===== src/rtl/gas_param_sequencer.sv =====
// Gas-simulation parameter sequencer: per-channel key trackers feed a
// round-robin arbiter that steps one bounded parameter per request/ack handshake.
module gas_param_sequencer #(
    parameter int MAX_MOLES = 5,
    parameter int MAX_TEMP  = 7,
    parameter int MAX_VOL   = 7,
    parameter int MIN_VAL   = 1
) (
    input  logic       clk,
    input  logic       Reset_n,
    input  logic [2:0] keyIncr,
    input  logic [2:0] keyDecr,
    input  logic       updateAck,
    output logic [2:0] numMoles,
    output logic [2:0] temperature,
    output logic [2:0] volume,
    output logic       updateReq,
    output logic [1:0] updateSel,
    output logic       limitHit
);

    // Arbiter states
    //   ARB_IDLE  | waiting for a pending channel; grants round-robin
    //   ARB_APPLY | one cycle: clear pending, step value or flag a bound hit
    //   ARB_REQ   | updateReq held with updateSel until updateAck
    // Tracker states (one per channel)
    //   TRK_IDLE  | no key held on this channel
    //   TRK_HELD  | a key is held; direction frozen until release
    typedef enum logic [1:0] {ARB_IDLE, ARB_APPLY, ARB_REQ} arb_state_t;
    typedef enum logic {TRK_IDLE, TRK_HELD} trk_state_t;

    localparam logic [2:0] MIN_V = 3'(MIN_VAL);

    arb_state_t state_q, state_nx;
    trk_state_t trk_q [3];
    trk_state_t trk_nx [3];

    logic [2:0] dir_q, dir_nx;
    logic [2:0] pend_q, pend_nx;
    logic [2:0] pend_dir_q, pend_dir_nx;
    logic [2:0] vals_q [3];
    logic [2:0] vals_nx [3];
    logic [1:0] grant_q, grant_nx;
    logic [1:0] last_q, last_nx;
    logic       limit_q, limit_nx;

    logic [2:0] key_any;
    logic [2:0] released;
    logic [2:0] cur_val;
    logic [2:0] cur_max;
    logic       cur_up;
    logic       at_bound;
    logic [1:0] rr_pick;

    function automatic logic [1:0] pick_first(input logic [2:0] req,
                                              input logic [1:0] a,
                                              input logic [1:0] b,
                                              input logic [1:0] c);
        logic [1:0] r;
        r = c;
        if (req[c])
            r = c;
        if (req[b])
            r = b;
        if (req[a])
            r = a;
        return r;
    endfunction

    assign key_any = keyIncr | keyDecr;

    always_comb begin
        for (int i = 0; i < 3; i++) begin
            released[i] = (trk_q[i] == TRK_HELD) && !key_any[i];
        end
    end

    // Trackers run regardless of arbiter state so presses during REQ are kept.
    always_comb begin
        for (int i = 0; i < 3; i++) begin
            trk_nx[i] = trk_q[i];
            dir_nx[i] = dir_q[i];
            case (trk_q[i])
                TRK_IDLE: begin
                    if (key_any[i]) begin
                        trk_nx[i] = TRK_HELD;
                        dir_nx[i] = keyIncr[i];
                    end
                end
                TRK_HELD: begin
                    if (!key_any[i])
                        trk_nx[i] = TRK_IDLE;
                end
                default: trk_nx[i] = TRK_IDLE;
            endcase
        end
    end

    // Search starts after the last granted channel.
    always_comb begin
        case (last_q)
            2'd0:    rr_pick = pick_first(pend_q, 2'd1, 2'd2, 2'd0);
            2'd1:    rr_pick = pick_first(pend_q, 2'd2, 2'd0, 2'd1);
            default: rr_pick = pick_first(pend_q, 2'd0, 2'd1, 2'd2);
        endcase
    end

    always_comb begin
        case (grant_q)
            2'd0:    begin cur_val = vals_q[0]; cur_max = 3'(MAX_MOLES); end
            2'd1:    begin cur_val = vals_q[1]; cur_max = 3'(MAX_TEMP);  end
            default: begin cur_val = vals_q[2]; cur_max = 3'(MAX_VOL);   end
        endcase
        cur_up   = pend_dir_q[grant_q];
        at_bound = cur_up ? (cur_val >= cur_max) : (cur_val <= MIN_V);
    end

    always_comb begin
        state_nx    = state_q;
        grant_nx    = grant_q;
        last_nx     = last_q;
        limit_nx    = 1'b0;
        pend_nx     = pend_q;
        pend_dir_nx = pend_dir_q;
        for (int i = 0; i < 3; i++)
            vals_nx[i] = vals_q[i];

        // A release landing on an already-pending channel is dropped.
        for (int i = 0; i < 3; i++) begin
            if (released[i] && !pend_q[i]) begin
                pend_nx[i]     = 1'b1;
                pend_dir_nx[i] = dir_q[i];
            end
        end

        case (state_q)
            ARB_IDLE: begin
                if (|pend_q) begin
                    grant_nx = rr_pick;
                    state_nx = ARB_APPLY;
                end
            end
            ARB_APPLY: begin
                for (int i = 0; i < 3; i++) begin
                    if (2'(i) == grant_q) begin
                        pend_nx[i] = 1'b0;
                        if (!at_bound)
                            vals_nx[i] = cur_up ? (cur_val + 3'd1) : (cur_val - 3'd1);
                    end
                end
                if (at_bound) begin
                    // Recording the grant here lets round-robin move past a saturated channel.
                    limit_nx = 1'b1;
                    last_nx  = grant_q;
                    state_nx = ARB_IDLE;
                end else begin
                    state_nx = ARB_REQ;
                end
            end
            ARB_REQ: begin
                if (updateAck) begin
                    last_nx  = grant_q;
                    state_nx = ARB_IDLE;
                end
            end
            default: state_nx = ARB_IDLE;
        endcase
    end

    always_ff @(posedge clk or negedge Reset_n) begin
        if (!Reset_n) begin
            state_q    <= ARB_IDLE;
            grant_q    <= 2'd0;
            last_q     <= 2'd2;
            limit_q    <= 1'b0;
            dir_q      <= 3'b000;
            pend_q     <= 3'b000;
            pend_dir_q <= 3'b000;
            for (int i = 0; i < 3; i++) begin
                trk_q[i]  <= TRK_IDLE;
                vals_q[i] <= MIN_V;
            end
        end else begin
            state_q    <= state_nx;
            grant_q    <= grant_nx;
            last_q     <= last_nx;
            limit_q    <= limit_nx;
            dir_q      <= dir_nx;
            pend_q     <= pend_nx;
            pend_dir_q <= pend_dir_nx;
            for (int i = 0; i < 3; i++) begin
                trk_q[i]  <= trk_nx[i];
                vals_q[i] <= vals_nx[i];
            end
        end
    end

    assign numMoles    = vals_q[0];
    assign temperature = vals_q[1];
    assign volume      = vals_q[2];
    assign updateReq   = (state_q == ARB_REQ);
    assign updateSel   = (state_q == ARB_REQ) ? grant_q : 2'd0;
    assign limitHit    = limit_q;

endmodule


===== config.mk =====
export PLATFORM = asap7
export DESIGN_NAME = gas_param_sequencer
export DESIGN_NICKNAME = d
export VERILOG_FILES = /design/src/rtl/gas_param_sequencer.sv
export SDC_FILE = /design/constraint.sdc
export NUM_CORES = 1
export LEC_CHECK = 0
export BUFFER_PORTS_ARGS = -buffer_cell BUFx2_ASAP7_75t_R
export CAP_MARGIN = 20
export CORE_ASPECT_RATIO = 1.75
export CORE_MARGIN = 2
export CORE_UTILIZATION = 53
export CORNER = BC
export CTS_BUF_LIST = BUFx8_ASAP7_75t_R
export CTS_CLUSTER_DIAMETER = 10
export DETAILED_ROUTE_END_ITERATION = 16
export PLACE_DENSITY = 0.79
export SYNTH_ARGS = -nofsm -noshare
export SYNTH_HDL_FRONTEND = slang
export SYNTH_SLANG_ARGS = --single-unit

===== constraint.sdc =====
# times in ps, capacitances in fF
create_clock -name clk -period 280 [get_ports clk]
set_clock_uncertainty 20 [all_clocks]
set_input_delay 0 -clock clk [delete_from_list [all_inputs] [get_ports clk]]
set_output_delay 0 -clock clk [all_outputs]
set_load 1 [all_outputs]

=== After elaboration in Yosys (flattened, before gate mapping) ===
Cells that the tools add are included.

* Muxes and demuxes: 33
* $add $sub $neg: 2
* Equal/unequal tests: 9
* Magnitude comparators: 3
* Reductions and logical operators: 26
* Bitwise operators: 5

{| class="wikitable"
|+ Operators with widths
! cell !! count
|-
| 2-bit two-way mux || 12
|-
| 1-bit two-way mux || 14
|-
| 3-bit AND reduction || 4
|-
| 2-bit AND reduction || 5
|-
| 2-bit one-hot mux with 2 select lines || 2
|-
| 2-bit by 1-bit equality test with 1-bit output (second input constant) || 3
|-
| 1-bit logical AND || 6
|-
| 1-bit logical NOT || 6
|-
| 2-bit logical NOT || 3
|-
| 3-bit two-way mux || 2
|-
| 2-bit != test (second input constant) || 3
|-
| 2-bit one-hot mux with 3 select lines || 1
|-
| 3-bit one-hot mux with 2 select lines || 1
|-
| 1-bit inverter || 4
|-
| 3-bit by 1-bit adder with 3-bit output (second input constant) || 1
|-
| 3-bit greater-or-equal comparator || 1
|-
| 3-bit by 1-bit <= comparator with 1-bit output (second input constant) || 1
|-
| 2-bit by 3-bit < comparator with 1-bit output (second input constant) || 1
|-
| 3-bit OR || 1
|-
| 3-bit OR reduction || 1
|-
| 3-bit by 1-bit subtractor with 3-bit output (second input constant) || 1
|-
| 1-bit binary-select mux with 2-bit select || 1
|-
| 1-bit by 2-bit equality test with 1-bit output (first input constant) || 1
|-
| 2-bit equality test (first input constant) || 1
|-
| 2 further kinds || 2
|}

* Flip-flop bits (word level): 28
* Input port bits: 9

=== Depth between registers and ports, before layout ===
Gate-level depths: netlist of run 1.

* Depth in word-level cells: 7
* Depth in mapped cells: 8
* Mapped depth without buffers: 6

=== Least setup slack after synthesis of run 1 ===
No wires, ideal clock.

* Path type: register -> register
* From: register grant_q[0]
* To: register vals_q (netlist bit volume[2])
* Clock period less this slack: 236.1 ps
* Path buffers: 1
* Library setup time: 14.7 ps
* Setup slack: 43.9 ps
* Stages on the path, launching flop included: 8
* Arrival time: 201.4 ps
* Path through: DFFASRHQNx1 -> BUFx6f -> NAND2x1 -> OA211x2 -> OR4x2 -> OA21x2 -> NAND2x1 -> OA21x2

* Cells in the longest elaborated chain, start to end: 6

{| class="wikitable"
|+ RTL lines
! item !! RTL line !! text
|-
| from (decl) || 43 || <nowiki>logic [1:0] grant_q, grant_nx;</nowiki>
|-
| from (signal assigned) || 185 || <nowiki>grant_q <= grant_nx;</nowiki>
|-
| 2-bit by 1-bit equality test with 1-bit output / 2-bit logical NOT (equally long branches) || 109 || <nowiki>case (grant_q)</nowiki>
|-
| 3-bit one-hot mux with 2 select lines / 2-bit two-way mux (equally long branches) || 109 ||
|-
| 3-bit by 1-bit <= comparator with 1-bit output / 3-bit greater-or-equal comparator (equally long branches) || 115 || <nowiki>at_bound = cur_up ? (cur_val >= cur_max) : (cur_val <= MIN_V);</nowiki>
|-
| 1-bit two-way mux || 115 ||
|-
| 1-bit inverter (no line) || n/a ||
|-
| 3-bit AND reduction (no line) || n/a ||
|-
| to (signal, indexed assignment) || 193 || <nowiki>vals_q[i] <= vals_nx[i];</nowiki>
|-
| to (decl) || 41 || <nowiki>logic [2:0] vals_q [3];</nowiki>
|}

Several ways; a longest one is shown, not always the timed one. The select of a mux whose other input is x is not followed.
A chain may end at the register's enable or synchronous reset.

=== Worst setup path after layout of run 1 ===
* From: register grant_q[0]
* To: register state_q[1]

* Cells in the longest elaborated chain, start to end: 6

{| class="wikitable"
|+ RTL lines
! item !! RTL line !! text
|-
| 2-bit by 1-bit equality test with 1-bit output / 2-bit logical NOT (equally long branches) || 109 ||
|-
| 3-bit one-hot mux with 2 select lines / 2-bit two-way mux (equally long branches) || 109 ||
|-
| 3-bit by 1-bit <= comparator with 1-bit output / 3-bit greater-or-equal comparator (equally long branches) || 115 ||
|-
| 1-bit two-way mux * || 115 ||
|-
| 2-bit two-way mux * || 151 || <nowiki>if (at_bound) begin</nowiki>
|-
| 2-bit one-hot mux with 3 select lines * || 136 || <nowiki>case (state_q)</nowiki>
|-
| to (signal assigned) || 184 || <nowiki>state_q <= state_nx;</nowiki>
|-
| to (decl) || 34 || <nowiki>arb_state_t state_q, state_nx;</nowiki>
|}

Every way passes the cells marked *; elsewhere a longest branch is shown, timed or not. The select of a mux whose other input is x is not followed.

==> results of run 1 <==
registers in the layout, indices dropped and copies added, names as in the netlist:
name         cells
dir_q            3
numMoles         3
pend_dir_q       3
pend_q           3
temperature      3
trk_q            3
volume           3
grant_q          2
last_q           2
state_q          2
limitHit         1
where the power goes:
part / switching [mW] / total, mW / internal, mW
clock: 0.0453 / 0.0943 / 0.0490
combinational: 0.304 / 0.582 / 0.278
sequential: 0.0620 / 0.303 / 0.241
metrics by stage:
step	util	area, um^2	instances
finish	0.746	30.3	307
global route	0.746	30.3	307
CTS	0.746	30.3	307
detailed placement	0.666	27.1	267
global placement	0.666	27.1	267
floorplan	-	24.0	185
worst paths after layout:
kind,start,endpoint,slack [ps],cells past startpoint
worst min-delay path,updateAck,last_q[0],0.5,7
worst max-delay path,grant_q[0],state_q[1],32,7
worst max register to register,grant_q[0],state_q[1],32,7
max in group asynchronous,Reset_n,last_q[1],194,5
worst min register to register,dir_q[0],pend_dir_q[0],21,1
min in group asynchronous,Reset_n,numMoles[1],4,5
worst max-delay path, stage by stage, from the launching register on:
cell and delay [ps]:
DFFASRHQNx1 69, NAND2x1 9, OA211x2 30, OAI22x1 16, AO211x2 43, OAI21x1 18, OAI21x1 11, BUFx2 15
cells by family (layout without fill, tap and decap cells):
family                 count (synthesis)  in the layout  share of synthesized area
flip-flops                            28             28                      0.466
AND/OR/NAND/NOR                       49             49                      0.190
AO/OA/AOI/OAI                         51             51                      0.253
other                                  1             28                    0.00192
XOR/XNOR                               4              4                     0.0288
buffers and inverters                 25             85                     0.0602
Yosys cell counts, types with 2 or more instances:
cell type / number
NAND2x1: 11
AND2x2: 5
OA211x2: 6
NOR2x1: 11
OR2x2: 5
OAI22x1: 2
XNOR2x2: 2
BUFx6f: 2
OA21x2: 9
AOI21x1: 14
DFFASRHQNx1: 28
INVx1: 21
AND3x1: 8
OAI21x1: 6
OR3x1: 7
AO21x1: 11
per-layer routing:
metal	vias up	share of wire	track usage
M3	79	0.61	0.132
M1	675	-	-
M4	22	0.069	0.0131
M6	0	0	0
M7	-	0	0
M2	953	0.28	0.0884
M5	0	0.032	0.0168
cell usage in the layout, fill, tap and decap left out, drive strengths merged:
cell type	count
AO211	1
AOI211	1
OR3	7
NOR2	11
NAND2	11
AOI21	14
XOR2	1
OR4	2
TIEHI	28
AO221	1
AND2	5
BUF	64
DFFASRHQN	28
OA211	6
OA21	9
AND3	8
INV	21
XNOR2	3
AO21	11
OR2	5
OAI22	2
OAI21	6
layout make-up:
| type | count | area [um^2] | area share |
|---|---|---|---|
| clock buffer | 3 | 0.525 | 0.0173 |
| inverter | 21 | 0.919 | 0.0303 |
| multi-input combinational | 104 | 10.7 | 0.354 |
| tie | 28 | 1.22 | 0.0404 |
| timing repair buffer | 61 | 4.49 | 0.148 |
| sequential | 28 | 10.6 | 0.350 |
| tap | 62 | 1.81 | 0.0596 |
==> impl_metrics.csv, run 1 <==
group,metric,value,unit
clock_tree,postCtsHoldBufs,37,
route,wl_m2,135,um
timing,hold_viol_final,0,
timing,finalSetupViolCount,0,
grt,grt_max_degree,29,
clock_tree,clkLatencyLatePin,35,ps
route,wl_m3,291,um
route,wl,475,um
critical_path,arrival,250,ps
floorplanning,die_w,8.96,um
timing,finalMaxSlewViolations,0,
cells_and_area,area_growth,33.2,%
clock_tree,post_cts_resized,0,
placement,port_buffers,21,
timing,period_needed,248,ps
clock_tree,cts_setup_buffers,0,
critical_path,cp-start-kind,"register",
route,drc,0,
clock_tree,cts_inserted_buffers,3,
logic_synthesis,synth_top_area_share,0.466,
floorplanning,die-area,113,um^2
power_and_ir_drop,leakage,14.5,nW
timing,maxSlewHeadroom,0.709,
floorplanning,die-height,12.7,um
route,drt-initial-drc-count,28,
logic_synthesis,synth_area,22.8,um^2
cells_and_area,fillers,205,
floorplanning,start_util,0.560,
route,dr.pass1.iters,4,
clock_tree,cts_max_path_buffers,2,
clock_tree,htreeDepth,1,
floorplanning,core_area,40.7,um^2
placement,place_ws,36.9,ps
critical_path,cp.required,282,ps
route,ant_nets,0,
critical_path,setup.worst_path.class,"reg2reg",
critical_path,critPathMaxFanout,15,
timing,fin_worst_hold_slack,0.455,ps
placement,gp_congestion,0.533,
clock_tree,cts_tree,"done",
logic_synthesis,ys_ff_latch,28,
placement,dp_hpwl,369,um
cells_and_area,antenna_cells,0,
timing,fmax,4.04,GHz
logic_synthesis,async_reset_ff_frac,1.00,
power_and_ir_drop,ir_drop,16100,uV
cells_and_area,layout.nets,256,
grt,grt_pass1_wl,786,um
logic_synthesis,synth_ff_type,"DFFASRHQNx1",
route,num_vias,1729,
timing,fin_crit_sh,0.885,
timing,rsz0062_at_grt,"no",
route,wl_per_cell,1.55,um
timing,worst_pin_slew,93.1,ps
cells_and_area,drive_gt1_frac,0.384,
clock_tree,clock-sinks,28,
worst_hold_path,min-delay-path-class,"in2reg",
critical_path,worstSetupEndpointType,"register",
logic_synthesis,synthCells,158,
timing,layout_setup_ws,32.2,ps
floorplanning,rows,31,
logic_synthesis,yosysWarnings,1,
timing,tns,0,ps
grt,grt_pass1_vias,1759,
power_and_ir_drop,power_density,32300,mW/mm^2
logic_synthesis,ys_seq_area_frac,0.466,
floorplanning,io_pins,22,
logic_synthesis,synthTopCellsByArea,"DFFASRHQNx1, AOI21x1, AO21x1",
clock_tree,path_clk_slew,14,ps
power_and_ir_drop,power,0.979,mW
route,route.m4.wl,33,um
logic_synthesis,yosys.area.top_type,"DFFASRHQNx1",
logic_synthesis,synth_area_per_cell,0.144,um^2
route,vias_per_cell,5.63,
logic_synthesis,ys_types,26,
run,cap_violations,0,
clock_tree,cts_root_buf,"BUFx8",
grt,grt_overflow_total,0,
grt,track_usage,0.0530,
status,status,"completed",
Note: power is estimated with default switching activity, not from simulation.
==> run 2, diff against run 1 <==
Settings changed: ABC_AREA from default to 1, CORE_MARGIN 2 to 1.5.
==> impl_metrics.csv, run 2 <==
group,metric,value,unit
grt,grt_overflow_total,0,
power_and_ir_drop,ir_drop,13100,uV
clock_tree,clkLatencyLatePin,37,ps
power_and_ir_drop,leakage,15.6,nW
route,dr.pass1.iters,2,
logic_synthesis,yosysMostFrequentCell,"NAND2x1",
status,violations,"negative hold slack",
power_and_ir_drop,p_int,0.532,mW
critical_path,reg2reg_slack,15,ps
floorplanning,core_area,46.2,um^2
floorplanning,die-height,12.1,um
logic_synthesis,synth_area,25.2,um^2
status,status,"finished, violations left",
clock_tree,cts_max_path_buffers,2,
cells_and_area,drive_gt1_frac,0.318,
critical_path,worstRegToRegCells,9,
route,ant_nets,0,
cells_and_area,fillers,253,
placement,port_buffers,21,
route,drt-initial-drc-count,31,
clock_tree,path_clk_slew,18,ps
critical_path,cp-startpoint,"grant_q[0]",
timing,tns,0,ps
timing,fin_crit_sh,0.948,
power_and_ir_drop,power_density,31200,mW/mm^2
floorplanning,die-area,99.4,um^2
logic_synthesis,synth_area_per_cell,0.132,um^2
timing,hold_viol_final,1,
route,num_vias,1777,
power_and_ir_drop,switchingPower,0.489,mW
power_and_ir_drop,power.share.clock,0.110,
critical_path,regToRegEndpoint,"volume[0]",
grt,grt_pass1_vias,1842,
logic_synthesis,ys_seq_area_frac,0.422,
floorplanning,io_pins,22,
placement,dp_hpwl,365,um
timing,fmax,3.77,GHz
cells_and_area,layout_common_cells,"BUFx2, NAND2x1, INVx1",
power_and_ir_drop,power,1.02,mW
critical_path,worstSetupEndpointType,"register",
power_and_ir_drop,pwr-share-comb,0.616,
logic_synthesis,synth_ff_type,"DFFASRHQNx1",
critical_path,cp-start-kind,"register",
logic_synthesis,synthCells,191,
route,drc,0,
placement,placed_area,29.5,um^2
grt,track_usage,0.0605,
critical_path,cp.required,292,ps
critical_path,critPathMaxFanout,7,
logic_synthesis,ys_ff_latch,28,
cells_and_area,layout.nets,287,
clock_tree,cts_root_buf,"BUFx8",
cells_and_area,final_util,0.709,
floorplanning,die_w,8.21,um
power_and_ir_drop,seqPwrFrac,0.274,
critical_path,arrival,277,ps
timing,worst_pin_slew,95.2,ps
timing,rsz0062_at_grt,"no",
timing,finalSetupViolCount,0,
floorplanning,start_util,0.545,
logic_synthesis,yosys.area.top_type,"DFFASRHQNx1",
critical_path,crit-reg2reg-launch,"grant_q[0]",
run,cap_violations,0,
cells_and_area,post-route-cell-area,32.7,um^2
floorplanning,rows,33,
critical_path,setup.worst_path.class,"reg2reg",
cells_and_area,antenna_cells,0,
logic_synthesis,async_reset_ff_frac,1.00,
grt,grt_max_degree,29,
route,wl,465,um
clock_tree,cts_tree,"done",
route,vias_per_cell,5.18,
clock_tree,htreeDepth,1,
timing,period_needed,265,ps
cells_and_area,final_common_cell,"BUFx2",
logic_synthesis,synth_commonest_cells,"NAND2x1, INVx1, DFFASRHQNx1",
grt,grt_pass1_wl,790,um
timing,finalMaxSlewViolations,0,
clock_tree,clock-sinks,28,
cells_and_area,area_growth,30.1,%
route,wl_per_cell,1.36,um
clock_tree,cts_setup_buffers,0,
logic_synthesis,ys_types,26,
power_and_ir_drop,switching_share,0.479,
logic_synthesis,yosysWarnings,1,
logic_synthesis,synth_top_area_share,0.422,
clock_tree,cts_inserted_buffers,3,
timing,fin_worst_hold_slack,-0.208,ps
worst_hold_path,min-delay-path-class,"in2async",
critical_path,crit_end,"volume[0]",
timing,maxSlewHeadroom,0.703,
logic_synthesis,synthTopCellsByArea,"DFFASRHQNx1, NAND2x1, OAI21x1",
placement,gp_congestion,0.530,
run 2: cell count changes after synthesis, moves of 4 or more:
cell     change
NAND2x1     +25
INVx1        +8
NOR2x1      +10
NAND2x2      +4
OA211x2      -5
INVx2        +6
OAI21x1     +10
OR3x1        -7
OA21x2       -4
AOI21x1      -4
run 2: final cells by class:
type / instances / area (um^2) / area share
clock buffers: 4 / 0.700 / 0.0214
inverters: 36 / 1.69 / 0.0516
multi-input cells: 123 / 12.3 / 0.377
flip-flops and latches: 28 / 10.6 / 0.324
well taps: 66 / 1.92 / 0.0588
tie cells: 28 / 1.22 / 0.0374
repair buffers: 58 / 4.26 / 0.130
run 2: worst max-delay path, stage by stage (launching register included):
cell and delay (ps):
DFFASRHQNx1 66, NOR2x1 30, NAND2x1 22, NAND2x2 16, NOR2x1 14, NOR2x1 10
AOI21x1 33, NAND2x2 22, NAND2x1 16, OAI21x1 9
run 2: worst min path at each step:
stage / start / end / slack [ps]
after floorplan: Reset_n / last_q[1] / -46
after global placement: keyIncr[1] / dir_q[1] / -5
after detailed placement: keyIncr[1] / dir_q[1] / -5
after CTS: keyIncr[1] / dir_q[1] / 4
after global routing: Reset_n / volume[1] / 5
final: Reset_n / numMoles[1] / -0.2
run 2: logic make-up (layout without fill, tap and decap cells):
family                    after synthesis  in the layout  share of synthesized area
buffers and inverters                  39             98                     0.0863
and+or+nand+nor                        78             78                      0.292
xor gates and xnor gates                1              1                    0.00637
AOI/OAI and AO/OA                      44             44                      0.192
other                                   1             28                    0.00174
DFF                                    28             28                      0.422
run 2: repair_timing:
item / 4_1_cts / 5_1_grt
endpoints found under the hold margin: 43 / 0
hold buffers: 35 / 0
gates resized for setup: 0 / 0
run 2: metrics by stage:
step / std cells / setup slack, ps
2_1_floorplan: 218 / 37.0
3_3_place_gp: 304 / 20.8
3_5_place_dp: 304 / 16.4
4_1_cts: 343 / 14.2
5_1_grt: 343 / 2.42
6_report: 343 / 14.6
run 2: power by group through the flow:
| stage | clock network (mW) | logic [mW] | registers [mW] |
|---|---|---|---|
| after global routing | 0.117 | 0.661 | 0.285 |
| after CTS | 0.112 | 0.633 | 0.281 |
| after floorplan | 0 | 0.548 | 0.273 |
| after global placement | 0 | 0.612 | 0.283 |
| after detailed placement | 0 | 0.614 | 0.285 |
| final | 0.112 | 0.628 | 0.280 |
run 2: routing by layer:
| metal | part of all wire | wire (um) | GRT usage | up-vias |
|---|---|---|---|---|
| M1 | - | - | - | 735 |
| M2 | 0.29 | 136 | 0.0994 | 969 |
| M3 | 0.62 | 289 | 0.154 | 56 |
| M4 | 0.052 | 24 | 0.0136 | 17 |
| M5 | 0.032 | 15 | 0.0184 | 0 |
| M6 | 0 | 0 | 0 | 0 |
| M7 | 0 | 0 | 0 | - |
==> run 3, diff against run 2 <==
Settings changed: ABC_AREA 1 to default.
==> impl_metrics.csv, run 3 (synthesized netlist as in run 1, its figures left out) <==
group,metric,value,unit
critical_path,worstRegToRegCells,6,
timing,period_needed,254,ps
critical_path,worstSetupEndpointType,"register",
placement,port_buffers,21,
clock_tree,clock-sinks,28,
route,wl_per_cell,1.55,um
run,cap_violations,0,
route,num_vias,1776,
floorplanning,io_pins,22,
cells_and_area,layout_common_cells,"BUFx2, DFFASRHQNx1, TIEHIx1",
grt,grt_max_degree,29,
timing,layout_setup_ws,25.5,ps
route,ant_nets,0,
cells_and_area,seq_area,10.6,um^2
grt,grt_pass1_vias,1783,
timing,tns,0,ps
route,drt-initial-drc-count,48,
power_and_ir_drop,leakage,14.6,nW
clock_tree,cts_setup_buffers,0,
cells_and_area,fillers,213,
floorplanning,core_area,41.1,um^2
grt,grt_pass1_wl,787,um
timing,fin_crit_sh,0.909,
status,status,"completed",
clock_tree,cts_max_path_buffers,2,
placement,place_ws,31.1,ps
critical_path,cp-startpoint,"grant_q[1]",
timing,fin_worst_hold_slack,2.21,ps
power_and_ir_drop,power,0.996,mW
floorplanning,die_w,7.96,um
placement,gp_congestion,0.558,
clock_tree,htreeDepth,1,
route,dr.pass1.iters,2,
clock_tree,cts_inserted_buffers,3,
clock_tree,clkLatencyLatePin,35,ps
power_and_ir_drop,ir_drop,16100,uV
cells_and_area,antenna_cells,0,
floorplanning,start_util,0.554,
cells_and_area,drive_gt1_frac,0.384,
cells_and_area,fin_cells,307,
cells_and_area,area_growth,33.5,%
timing,hold_viol_final,0,
critical_path,setup.worst_path.class,"reg2reg",
critical_path,cp.required,282,ps
timing,fmax,3.93,GHz
cells_and_area,layout.nets,255,
cells_and_area,post-route-cell-area,30.4,um^2
clock_tree,path_clk_slew,15,ps
placement,placed_cells,266,
timing,worst_pin_slew,96.6,ps
timing,finalSetupViolCount,0,
cells_and_area,multiInputGateArea,10.7,um^2
route,wl,477,um
critical_path,crit-reg2reg-launch,"grant_q[1]",
grt,track_usage,0.0659,
timing,maxSlewHeadroom,0.698,
timing,rsz0062_at_grt,"no",
critical_path,critPathMaxFanout,15,
floorplanning,rows,31,
placement,dp_hpwl,367,um
worst_hold_path,min-delay-path-class,"in2async",
floorplanning,die-height,11.7,um
power_and_ir_drop,power_density,32700,mW/mm^2
route,vias_per_cell,5.79,
clock_tree,cts_root_buf,"BUFx8",
clock_tree,cts_tree,"done",
floorplanning,die-area,92.8,um^2
cells_and_area,final_common_cell,"BUFx2",
grt,grt_overflow_total,0,
critical_path,reg2reg_slack,26,ps
critical_path,cp-start-kind,"register",
timing,finalMaxSlewViolations,0,
route,drc,0,
placement,placed_area,27.0,um^2
cells_and_area,final_util,0.739,
critical_path,arrival,257,ps
critical_path,regToRegEndpoint,"volume[2]",
## run 3: changes by cell type in the layout (fill, tap and decap cells not counted), moves of 5 or more
cell     delta
INVx1       -8
NAND2x1    -25
OR3x1       +7
INVx2       -6
NOR2x1     -10
OA211x2     +5
OAI21x1    -10
## run 3: how the worst max path moves through the flow
stage / endpoint / slack (ps) / depth (start not counted)
2_1_floorplan: volume[2] / 44 / 7
6_report: volume[2] / 26 / 6
5_1_grt: volume[2] / 17 / 6
3_3_place_gp: volume[2] / 36 / 6
4_1_cts: volume[2] / 28 / 6
3_5_place_dp: volume[2] / 31 / 6
## run 3: area by class of cell
| class | instances | area share |
|---|---|---|
| sequential | 28 | 0.349 |
| tie | 28 | 0.0403 |
| timing repair buffer | 60 | 0.145 |
| clock buffer | 4 | 0.0230 |
| multi-input combinational | 104 | 0.353 |
| inverter | 21 | 0.0302 |
| tap | 62 | 0.0594 |
## run 3: power breakdown
part / switching [mW] / internal (mW)
Clock: 0.0468 / 0.0649
Sequential: 0.0701 / 0.241
Combinational: 0.299 / 0.275
## run 3: worst max-delay path, cell delays in order (launching register included)
cell,delay [ps]
DFFASRHQNx1,63
INVx1,24
AND3x1,28
NOR2x1,18
AO211x2,36
NAND2x1,27
OA21x2,22
## run 3: layer usage
| metal | track usage | vias up | wire, um |
|---|---|---|---|
| M4 | 0.0135 | 19 | 32 |
| M1 | - | 674 | - |
| M2 | 0.112 | 1002 | 130 |
| M7 | 0 | - | 0 |
| M5 | 0.0157 | 0 | 13 |
| M3 | 0.169 | 81 | 300 |
| M6 | 0 | 0 | 0 |
## run 3: what timing repair did
| action | CTS | global route |
|---|---|---|
| hold buffers | 37 | 0 |
| gates resized for setup | 0 | 0 |
| endpoints found under the hold margin | 43 | 0 |
